$ cat src/rtl/subtr_pipe.sv
// Pipelined multi-word subtractor: diff = a - b - bin, borrow chain split into STAGES slices.
// Optional SUBTR_PIPE_SAT_EN: clamp diff to zero on unsigned underflow.
module subtr_pipe #(
    parameter int unsigned WIDTH  = 8,
    parameter int unsigned STAGES = 2
) (
    input  logic             clk,
    input  logic             rst_n,
    input  logic             in_valid,
    output logic             in_ready,
    input  logic [WIDTH-1:0] a,
    input  logic [WIDTH-1:0] b,
    input  logic             bin,
    output logic             out_valid,
    input  logic             out_ready,
    output logic [WIDTH-1:0] diff,
    output logic             bout,
    output logic             zero,
    output logic             ovf
);

    localparam int unsigned SW  = WIDTH / STAGES;
    localparam int unsigned MSB = WIDTH - 1;
    localparam int unsigned LST = STAGES - 1;

    // Stage registers: valid, finished diff bits, operands carried forward, slice borrow
    logic             r_vld [STAGES];
    logic [WIDTH-1:0] r_d   [STAGES];
    logic [WIDTH-1:0] r_a   [STAGES];
    logic [WIDTH-1:0] r_b   [STAGES];
    logic             r_brw [STAGES];
    logic             r_zero;
    logic             r_ovf;

    logic             w_adv;
    logic             w_src_vld [STAGES];
    logic [WIDTH-1:0] w_src_d   [STAGES];
    logic [WIDTH-1:0] w_src_a   [STAGES];
    logic [WIDTH-1:0] w_src_b   [STAGES];
    logic             w_src_brw [STAGES];
    logic [SW:0]      w_res     [STAGES];
    logic [WIDTH-1:0] w_nd      [STAGES];
    logic             w_nbrw    [STAGES];
    logic [WIDTH-1:0] w_fin_d;
    logic             w_zero;
    logic             w_ovf;

    // Ripple-borrow over one slice; returns {borrow_out, diff}
    function automatic logic [SW:0] slice_sub(input logic [SW-1:0] x,
                                              input logic [SW-1:0] y,
                                              input logic          bi);
        logic [SW-1:0] d;
        logic          bw;
        d  = '0;
        bw = bi;
        for (int unsigned i = 0; i < SW; i++) begin
            d[i] = x[i] ^ y[i] ^ bw;
            bw   = (~x[i] & y[i]) | (~(x[i] ^ y[i]) & bw);
        end
        return {bw, d};
    endfunction

    assign w_adv = ~r_vld[LST] | out_ready;

    always_comb begin
        w_src_vld[0] = in_valid;
        w_src_d[0]   = '0;
        w_src_a[0]   = a;
        w_src_b[0]   = b;
        w_src_brw[0] = bin;
        for (int unsigned k = 1; k < STAGES; k++) begin
            w_src_vld[k] = r_vld[k-1];
            w_src_d[k]   = r_d[k-1];
            w_src_a[k]   = r_a[k-1];
            w_src_b[k]   = r_b[k-1];
            w_src_brw[k] = r_brw[k-1];
        end
        for (int unsigned k = 0; k < STAGES; k++) begin
            w_res[k]             = slice_sub(w_src_a[k][k*SW +: SW], w_src_b[k][k*SW +: SW],
                                             w_src_brw[k]);
            w_nd[k]              = w_src_d[k];
            w_nd[k][k*SW +: SW]  = w_res[k][SW-1:0];
            w_nbrw[k]            = w_res[k][SW];
        end
        // Flags are resolved alongside the final slice so they register with diff
        w_fin_d = w_nd[LST];
        w_ovf   = (w_src_a[LST][MSB] ^ w_src_b[LST][MSB]) & (w_fin_d[MSB] ^ w_src_a[LST][MSB]);
        w_zero  = (w_fin_d == '0);
`ifdef SUBTR_PIPE_SAT_EN
        if (w_nbrw[LST]) begin
            w_fin_d = '0;
            w_zero  = 1'b1;
        end
`endif
    end

    // Whole pipeline shifts together, bubbles included, whenever the output can move
    always_ff @(posedge clk or negedge rst_n) begin
        if (!rst_n) begin
            for (int unsigned k = 0; k < STAGES; k++) begin
                r_vld[k] <= 1'b0;
                r_d[k]   <= '0;
                r_a[k]   <= '0;
                r_b[k]   <= '0;
                r_brw[k] <= 1'b0;
            end
            r_zero <= 1'b0;
            r_ovf  <= 1'b0;
        end else if (w_adv) begin
            for (int unsigned k = 0; k < STAGES; k++) begin
                r_vld[k] <= w_src_vld[k];
                r_a[k]   <= w_src_a[k];
                r_b[k]   <= w_src_b[k];
                r_brw[k] <= w_nbrw[k];
            end
            for (int unsigned k = 0; k < LST; k++) begin
                r_d[k] <= w_nd[k];
            end
            r_d[LST] <= w_fin_d;
            r_zero   <= w_zero;
            r_ovf    <= w_ovf;
        end
    end

    assign in_ready  = w_adv;
    assign out_valid = r_vld[LST];
    assign diff      = r_d[LST];
    assign bout      = r_brw[LST];
    assign zero      = r_zero;
    assign ovf       = r_ovf;

endmodule

$ cat config.mk
export PLATFORM = asap7
export DESIGN_NAME = subtr_pipe
export DESIGN_NICKNAME = d
export VERILOG_FILES = /design/src/rtl/subtr_pipe.sv
export SDC_FILE = /design/constraint.sdc
export NUM_CORES = 1
export LEC_CHECK = 0
export BUFFER_PORTS_ARGS = -buffer_cell BUFx4_ASAP7_75t_R
export CAP_MARGIN = 10
export CORE_ASPECT_RATIO = 0.7
export CORE_MARGIN = 3
export CORE_UTILIZATION = 23
export CORNER = WC
export CTS_CLUSTER_DIAMETER = 25
export DETAILED_ROUTE_END_ITERATION = 8
export HOLD_SLACK_MARGIN = 5.0
export MAX_ROUTING_LAYER = M5
export PLACE_DENSITY_LB_ADDON = 0.1
export SLEW_MARGIN = 20
export SYNTH_ARGS = -nofsm -noshare
export SYNTH_HDL_FRONTEND = slang
export SYNTH_SLANG_ARGS = --single-unit
$ cat constraint.sdc
# times in ps, capacitances in fF
create_clock -name clk -period 1280 [get_ports clk]
set_input_delay 384 -clock clk [delete_from_list [all_inputs] [get_ports clk]]
set_output_delay 384 -clock clk [all_outputs]
set_load 0.5 [all_outputs]
==> metrics.yaml, run 1 <==
status:
  status: "finished, final reports clean"
logic_synthesis:
  seq_area_frac_synth_pct: 50.1
  synth.avg_cell_area_um2: 0.150
  ys.flop_type: "DFFASRHQNx1"
  ys_ff_latch: 26
  synth_area_leaders: "DFFASRHQNx1 50%, FAx1 8.3%, INVx1 5.8%"
  yosysUniqueCellTypes: 22
  ys_warn_count: 1
  synth_area_leader_cell: "DFFASRHQNx1"
  yosys-top-cells-count: "26 x DFFASRHQNx1, 26 x INVx1, 12 x AO21x1"
  synth_cells: 131
  syn_area_um2: 19.7
  postSynth.asyncResetShare_pct: 100
  synth.top_cell.area_share_pct: 50.1
routing:
  drtPass1Iterations: 2
  via_count: 1116
  avgRoutedWirePerCell_um: 1.69
  ant_nets: 0
  wl_um: 395
  drtIter0Drc: 7
  drc: 0
  vias_per_cell: 4.77
place:
  port_buffers: 33
  preCtsSetupSlack_ps: 252
  place.gp.congestion: 0.525
  dpl.hpwl_um: 332
clock_network:
  clockBufferDepth: 2
  clkLatencyLatePin_ps: 79
  clk_pin_slew_ps: 39
  root_buffer: "BUFx4"
  post-cts-setup-buffer-count: 0
  cts_tree: "built"
  htreeDepth: 1
  holdBufCountCts: 0
  numCtsBuffers: 3
  cts_sinks: 26
  cts_resized: 0
worst_hold_path:
  hold_path.class: "reg -> reg"
  hold_depth: 1
  whs_endpoint: "out_valid$_DFFE_PN0P_"
  min_from: "r_vld[1]$_DFFE_PN0P_"
timing:
  maxSlewHeadroom_pct: 40.1
  min_period_over_period_pct: 79.8
  period_needed_ps: 1021
  finalSetupTns_ps: 0
  max_freq_mhz: 980
  rsz0062_at_grt: "false"
  hold_viol_final: 0
  setup_viol_count_final: 0
  finalWorstSetupSlack_ps: 259
  hold_slack_ps: 85.3
  finClkSkew_ps: 5.67
  slew_violations: 0
  worst_slew_pin_slew_ps: 192
setup_path:
  arrival_ps: 637
  r2r_end: "zero$_DFFE_PN0P_"
  regToRegStartpoint: "r_a[12]$_DFFE_PN0P_"
  crit_fanout: 40
  crit_required_ps: 896
  reg2reg_slack_ps: 739
  rr_worst_depth: 8
  startpoint_type: "input port"
  path_class: "in -> out"
  endpoint_kind: "output port"
cells_and_area:
  multi_input_area_um2: 7.19
  final_util_pct: 30.9
  synthToLayoutAreaGrowth_pct: 26.3
  n_fill_cell: 395
  seq_area_um2: 9.86
  antenna_cells: 0
  nets: 210
  drive_gt1_share_pct: 32.8
die:
  fp.dieH_um: 13.7
  io_pins: 34
  die-area_um2: 234
  core-area_um2: 80.3
  die_x_um: 17.0
  row_count: 27
  initial_core_util_pct: 24.5
global_route:
  grt_usage_pct: 2.82
  grt-ovfl-total: 0
  grt_max_degree: 41
  grt_pass1_vias: 1186
  grt_pass1_wl_um: 638
power:
  peakVddDrop_uv: 910
  cellPowerDensity_mw_per_mm2: 2320
  leakage_nw: 210
run:
  cap_violations: 0
[routing by layer]
layer / track usage, % / share of wire, % / vias to the layer above / routed length, µm
M7: - / 0 / - / 0
M6: - / 0 / 0 / 0
M5: 1.56 / 11 / 0 / 42
M4: 1.27 / 9.4 / 23 / 37
M3: 3.65 / 40 / 42 / 158
M2: 4.31 / 39 / 611 / 156
M1: - / - / 440 / -
[power by group]
part	switching [mW]	internal, mW
registers	0.00246	0.0223
logic	0.00977	0.0121
clock network	0.00548	0.00538
total	0.0177	0.0398
[metrics by stage]
step / std cells / cell area (µm²) / total power [mW]
finish: 234 / 24.8 / 0.0577
detailed placement: 230 / 24.3 / 0.0481
global route: 234 / 24.8 / 0.0607
CTS: 234 / 24.8 / 0.0588
floorplan: 156 / 20.7 / 0.0423
global placement: 230 / 24.3 / 0.0481
[sequential cells by signal (all words and copies together), names as in the netlist]
| signal | count |
|---|---|
| diff | 8 |
| out_valid | 1 |
| r_d | 4 |
| r_brw | 1 |
| r_b | 4 |
| ovf | 1 |
| r_vld | 1 |
| bout | 1 |
| zero | 1 |
| r_a | 4 |
[cell usage in the layout, fill, tap and decap left out]
master	n
AO21x2	1
AND5x1	1
BUFx8	1
AOI21x1	1
OA21x2	6
AND2x2	9
NAND2x1	9
FAx1	8
INVx1	26
AO21x1	12
DFFASRHQNx1	26
BUFx4	36
TIEHIx1	26
INVx3	1
NOR2x1	5
NOR2x2	1
OA31x2	1
OAI21x1	4
AND3x1	2
AND4x1	1
NAND2x2	3
[how the worst max path moves through the flow]
stage	from	endpoint	depth (start not counted)	slack (ps)
after floorplan	out_ready	in_ready	4	411
after global placement	out_ready	in_ready	4	258
after detailed placement	out_ready	in_ready	4	252
after CTS	out_ready	in_ready	4	252
after global routing	out_ready	in_ready	4	242
final	out_ready	in_ready	4	259
[worst max-delay path, cell delays in order]
cell	delay [ps]
BUFx4	36
NOR2x2	43
INVx3	90
BUFx4	78
[layout make-up]
type	count	share of cell area [%]
tie	26	4.58
inverter	27	4.88
multi-input combinational	64	29.0
timing repair buffer	33	13.6
sequential	26	39.7
clock buffer	4	1.94
tap	54	6.35
[kinds of logic (layout without fill, tap and decap cells)]
logic type | after synthesis | count (layout) | synth area share, %
DFF | 26 | 26 | 50.1
AOI/OAI and AO/OA | 25 | 25 | 13.1
and+or+nand+nor | 31 | 31 | 15.2
adders and majority gates | 8 | 8 | 8.31
buffers and inverters | 40 | 64 | 13.1
other | 1 | 26 | 0.223
No activity file was read; power rests on OpenSTA's default activity.
==> run 2: changes to the inputs <==
- ABC_AREA: unset -> 1
- clock period: 1280 -> 960 ps (I/O delays scaled with it)
==> metrics.yaml, run 2 <==
logic_synthesis:
  synth.avg_cell_area_um2: 0.144
  synth_fa_ha_area_share_pct: 8.40
  syn_area_um2: 19.5
  synth_area_leaders: "DFFASRHQNx1 51%, AO21x1 9.4%, FAx1 8.4%"
  postSynth.asyncResetShare_pct: 100
  seq_area_frac_synth_pct: 50.7
  synth_area_leader_cell: "DFFASRHQNx1"
  ys_ff_latch: 26
  yosysUniqueCellTypes: 18
  synth_xor_area_share_pct: 0
  yosysMostFrequentCell: "INVx1"
  synth_comb_area_leader: "simple AND/OR/NAND/NOR gates"
  synth.top_cell.area_share_pct: 50.7
  synth_cells: 135
  yosys-top-cells-count: "27 x INVx1, 26 x DFFASRHQNx1, 21 x AO21x1"
  synthSimpleGateAreaFrac_pct: 15.8
  synth-compound-area-share_pct: 13.0
  ys_warn_count: 1
  ys.flop_type: "DFFASRHQNx1"
die:
  initial_core_util_pct: 24.3
  row_count: 27
  die-area_um2: 233
  die_x_um: 17.0
  io_pins: 34
  core-area_um2: 79.9
  fp.dieH_um: 13.7
timing:
  rsz0062_at_grt: "false"
  setup_viol_count_final: 0
  period_needed_ps: 758
  max_freq_mhz: 1320
  worst_slew_pin_slew_ps: 182
  finalWorstSetupSlack_ps: 202
  min_period_over_period_pct: 78.9
  hold_viol_final: 0
  finalSetupTns_ps: 0
  finClkSkew_ps: 5.54
  maxSlewHeadroom_pct: 43.2
  slew_violations: 0
power:
  leakage_nw: 213
  cellPowerDensity_mw_per_mm2: 3090
  switching_power_mw: 0.0244
  p_clk_share_pct: 18.4
  seqPwrFrac_pct: 42.6
  combPwrFrac_pct: 38.9
  p_total_mw: 0.0773
  peakVddDrop_uv: 1010
  switching_share_pct: 31.5
  p_int_mw: 0.0528
status:
  status: "finished, final reports clean"
clock_network:
  post-cts-setup-buffer-count: 0
  cts_sinks: 26
  cts_tree: "built"
  htreeDepth: 1
  numCtsBuffers: 3
  clockBufferDepth: 2
  root_buffer: "BUFx4"
  clk_pin_slew_ps: 40
  cts_resized: 0
  holdBufCountCts: 0
  clkLatencyLatePin_ps: 78
cells_and_area:
  drive_gt1_share_pct: 26.9
  mostFrequentLayoutCells: "36 x BUFx4, 27 x INVx1, 26 x DFFASRHQNx1, 26 x TIEHIx1, 21 x AO21x1"
  stdcell_count: 240
  mostFrequentLayoutCell: "BUFx4"
  synthToLayoutAreaGrowth_pct: 28.5
  nets: 216
  largest_register_ffs: 8
  fin_area_um2: 25.0
  antenna_cells: 0
place:
  port_buffers: 33
  placed_cell_area_um2: 24.5
  preCtsSetupSlack_ps: 198
  dpl.hpwl_um: 337
  place.gp.congestion: 0.517
  dp.cells: 236
routing:
  via_count: 1162
  ant_nets: 0
  drtIter0Drc: 36
  drc: 0
  drtPass1Iterations: 2
  avgRoutedWirePerCell_um: 1.69
  wl_um: 405
  vias_per_cell: 4.84
setup_path:
  worst_path_max_delay_cell: "NOR2x2"
  arrival_ps: 470
  critPathBufInv: 3
  crit_required_ps: 672
  cp_common_cell: "BUFx4"
  startpoint_type: "input port"
  path_class: "in -> out"
  crit_family: "buffers and inverters"
  reg2reg_slack_ps: 408
  crit_fanout: 23
  endpoint_kind: "output port"
  critical_path.max_stage_delay_ps: 74
  worstPathCellList: "BUFx4 > NOR2x2 > INVx4 > BUFx4"
run:
  cap_violations: 0
global_route:
  grt_pass1_vias: 1137
  grt_pass1_wl_um: 624
  grt_usage_pct: 2.79
  grt_max_degree: 28
  grt-ovfl-total: 0
worst_hold_path:
  hold_path.class: "reg -> reg"
## run 2: cell types whose count changed after synthesis, moves of 2 or more
cell     change
AO21x1       +9
NOR2x1       +9
OA21x2       -5
AND3x1       -2
BUFx12f      -2
BUFx6f       +2
NAND2x1      -2
NAND2x2      -2
## run 2: final cells by class
| cell class | instances | area, µm² |
|---|---|---|
| Inverter | 28 | 1.27 |
| Timing Repair Buffer | 34 | 3.44 |
| Tie cell | 26 | 1.14 |
| Sequential cell | 26 | 9.86 |
| Fill cell | 390 | 54.9 |
| Clock buffer | 4 | 0.481 |
| Multi-Input combinational cell | 68 | 7.23 |
| Tap cell | 54 | 1.57 |
## run 2: cells by family (layout without fill, tap and decap cells)
group | after synthesis | count (layout)
buffers and inverters | 40 | 66
and+or+nand+nor | 33 | 33
adders and majority gates | 8 | 8
DFF | 26 | 26
other | 1 | 26
AOI/OAI and AO/OA | 27 | 27
## run 2: final timing paths
kind	from	cells after the start	to
max	out_ready	4	in_ready
min	r_vld[1]$_DFFE_PN0P_	1	out_valid$_DFFE_PN0P_
max reg2reg	r_a[12]$_DFFE_PN0P_	10	zero$_DFFE_PN0P_
min reg2reg	r_vld[1]$_DFFE_PN0P_	1	out_valid$_DFFE_PN0P_
max in group asynchronous	rst_n	1	r_a[13]$_DFFE_PN0P_
min in group asynchronous	rst_n	1	diff[1]$_DFFE_PN0P_
## run 2: worst reg2reg max path: stages (launching register included)
cell and delay [ps]:
DFFASRHQNx1 92, INVx1 31, FAx1 40, FAx1 42, INVx1 29, FAx1 76
FAx1 117, INVx1 35, NOR3x1 24, NAND2x1 19, OAI21x1 18
## run 2: power by group through the flow
stage / clock [mW] / combinational (mW) / sequential [mW]
after floorplan: 0 / 0.0228 / 0.0333
after global routing: 0.0154 / 0.0327 / 0.0334
after global placement: 0 / 0.0310 / 0.0337
after CTS: 0.0149 / 0.0311 / 0.0330
after detailed placement: 0 / 0.0310 / 0.0337
final: 0.0143 / 0.0301 / 0.0330
## run 2: per-stage QoR
stage                     utilization [%]  hold WS [ps]
after floorplan                         -          81.1
after global placement               30.7          85.1
after detailed placement             30.7          85.5
after CTS                            31.3          85.6
after global routing                 31.3          88.1
final                                31.3          84.2
## run 2: metal layers
| layer | track usage, % | up-vias | routed length, µm |
|---|---|---|---|
| M1 | - | 452 | - |
| M2 | 4.39 | 629 | 155 |
| M3 | 3.46 | 55 | 157 |
| M4 | 1.86 | 26 | 59 |
| M5 | 1.02 | 0 | 32 |
| M6 | - | 0 | 0 |
| M7 | - | - | 0 |
==> run 3: changes to the inputs <==
- ABC_AREA: 1 -> 0
- clock period: 960 -> 690 ps (I/O delays scaled with it)
==> metrics.yaml, run 3 (synthesis results as in run 1) <==
status:
  status: "finished, final reports clean"
routing:
  drtPass1Iterations: 2
  drtIter0Drc: 25
  drc: 0
  vias_per_cell: 4.77
  via_count: 1121
  avgRoutedWirePerCell_um: 1.71
  wl_um: 403
  ant_nets: 0
timing:
  finClkSkew_ps: 5.54
  hold_viol_final: 0
  finalWorstSetupSlack_ps: 131
  setup_viol_count_final: 0
  finalSetupTns_ps: 0
  maxSlewHeadroom_pct: 39.1
  rsz0062_at_grt: "false"
  min_period_over_period_pct: 81.1
  period_needed_ps: 559
  max_freq_mhz: 1790
  slew_violations: 0
  worst_slew_pin_slew_ps: 195
clock_network:
  holdBufCountCts: 0
  cts_sinks: 26
  cts_tree: "built"
  root_buffer: "BUFx4"
  clk_pin_slew_ps: 40
  post-cts-setup-buffer-count: 0
  cts_resized: 0
  clkLatencyLatePin_ps: 79
  htreeDepth: 1
  clockBufferDepth: 2
  numCtsBuffers: 3
setup_path:
  endpoint_kind: "output port"
  regToRegStartpoint: "r_a[12]$_DFFE_PN0P_"
  crit_fanout: 13
  rr_worst_depth: 8
  arrival_ps: 352
  r2r_end: "zero$_DFFE_PN0P_"
  reg2reg_slack_ps: 148
  startpoint_type: "input port"
  crit_required_ps: 483
  path_class: "in -> out"
power:
  cellPowerDensity_mw_per_mm2: 4200
  leakage_nw: 209
  peakVddDrop_uv: 1260
cells_and_area:
  mostFrequentLayoutCell: "BUFx4"
  nets: 211
  synthToLayoutAreaGrowth_pct: 26.2
  antenna_cells: 0
  mostFrequentLayoutCells: "36 x BUFx4, 26 x INVx1, 26 x DFFASRHQNx1, 26 x TIEHIx1, 12 x AO21x1"
  stdcell_count: 235
  largest_register_ffs: 8
  drive_gt1_share_pct: 33.1
die:
  core-area_um2: 80.3
  row_count: 27
  io_pins: 34
  die_x_um: 17.0
  initial_core_util_pct: 24.5
  fp.dieH_um: 13.7
  die-area_um2: 234
global_route:
  grt_pass1_vias: 1123
  grt_usage_pct: 2.84
  grt_pass1_wl_um: 641
  use_m2_pct: 4.56
  m3_usage_pct: 3.67
  grt_max_degree: 40
  grt-busiest-layer: "M2"
  grtUsagem4_pct: 1.23
  grt-ovfl-total: 0
place:
  dp.cells: 231
  preCtsSetupSlack_ps: 107
  place.gp.congestion: 0.545
  port_buffers: 33
  dpl.hpwl_um: 332
worst_hold_path:
  whs_endpoint: "out_valid$_DFFE_PN0P_"
  hold_path.class: "reg -> reg"
  hold_depth: 1
  min_from: "r_vld[1]$_DFFE_PN0P_"
run:
  cap_violations: 0
[run 3: changes by cell type in the layout (fill, tap and decap cells not counted), moves of 2 or more]
cell and delta:
NAND2x2 +2, AND3x1 +2, NAND2x1 +2, AO21x1 -9
OA21x2 +5, INVx3 +2, NOR2x1 -9
[run 3: per-stage QoR]
stage	total power, mW	utilization (%)	cell area [µm²]	hold slack, ps
after detailed placement	0.0892	30.4	24.4	86.6
after CTS	0.106	30.9	24.8	85.8
after floorplan	0.0784	-	20.7	81.2
after global placement	0.0891	30.4	24.4	84.5
final	0.104	30.9	24.8	85.6
after global routing	0.110	30.9	24.8	87.8
[run 3: per-layer routing]
metal	routed length [µm]	vias to the layer above	share of wire (%)
M3	167	42	41
M5	40	0	9.9
M1	-	442	-
M2	163	612	40
M4	32	25	7.9
M6	0	0	0
M7	0	-	0
[run 3: how the worst max path moves through the flow]
stage                     slack [ps]             endpoint  cells past startpoint                 from
after floorplan                  159  r_d[11]$_DFFE_PN0P_                     10                 a[0]
after global placement           112  r_d[11]$_DFFE_PN0P_                     11                 a[0]
after detailed placement         107  r_d[11]$_DFFE_PN0P_                     11                 a[0]
after CTS                        127             in_ready                      4            out_ready
after global routing             120     zero$_DFFE_PN0P_                      8  r_a[12]$_DFFE_PN0P_
final                            131             in_ready                      4            out_ready
[run 3: area by class of cell]
type | count | area, µm²
Fill cell | 403 | 55.5
Sequential cell | 26 | 9.86
Multi-Input combinational cell | 64 | 7.19
Timing Repair Buffer | 34 | 3.46
Tap cell | 54 | 1.57
Inverter | 27 | 1.21
Tie cell | 26 | 1.14
Clock buffer | 3 | 0.306
Clock inverter | 1 | 0.0729
[run 3: critical path: stages]
cell and delay, ps:
BUFx4 36, NOR2x2 46, INVx3 20, BUFx4 42
[run 3: power breakdown]
group | internal [mW] | switching [mW] | leakage (nW) | total (mW)
registers | 0.0413 | 0.00450 | 63.3 | 0.0458
logic | 0.0227 | 0.0181 | 140 | 0.0409
clock network | 0.00668 | 0.0107 | 6.01 | 0.0174
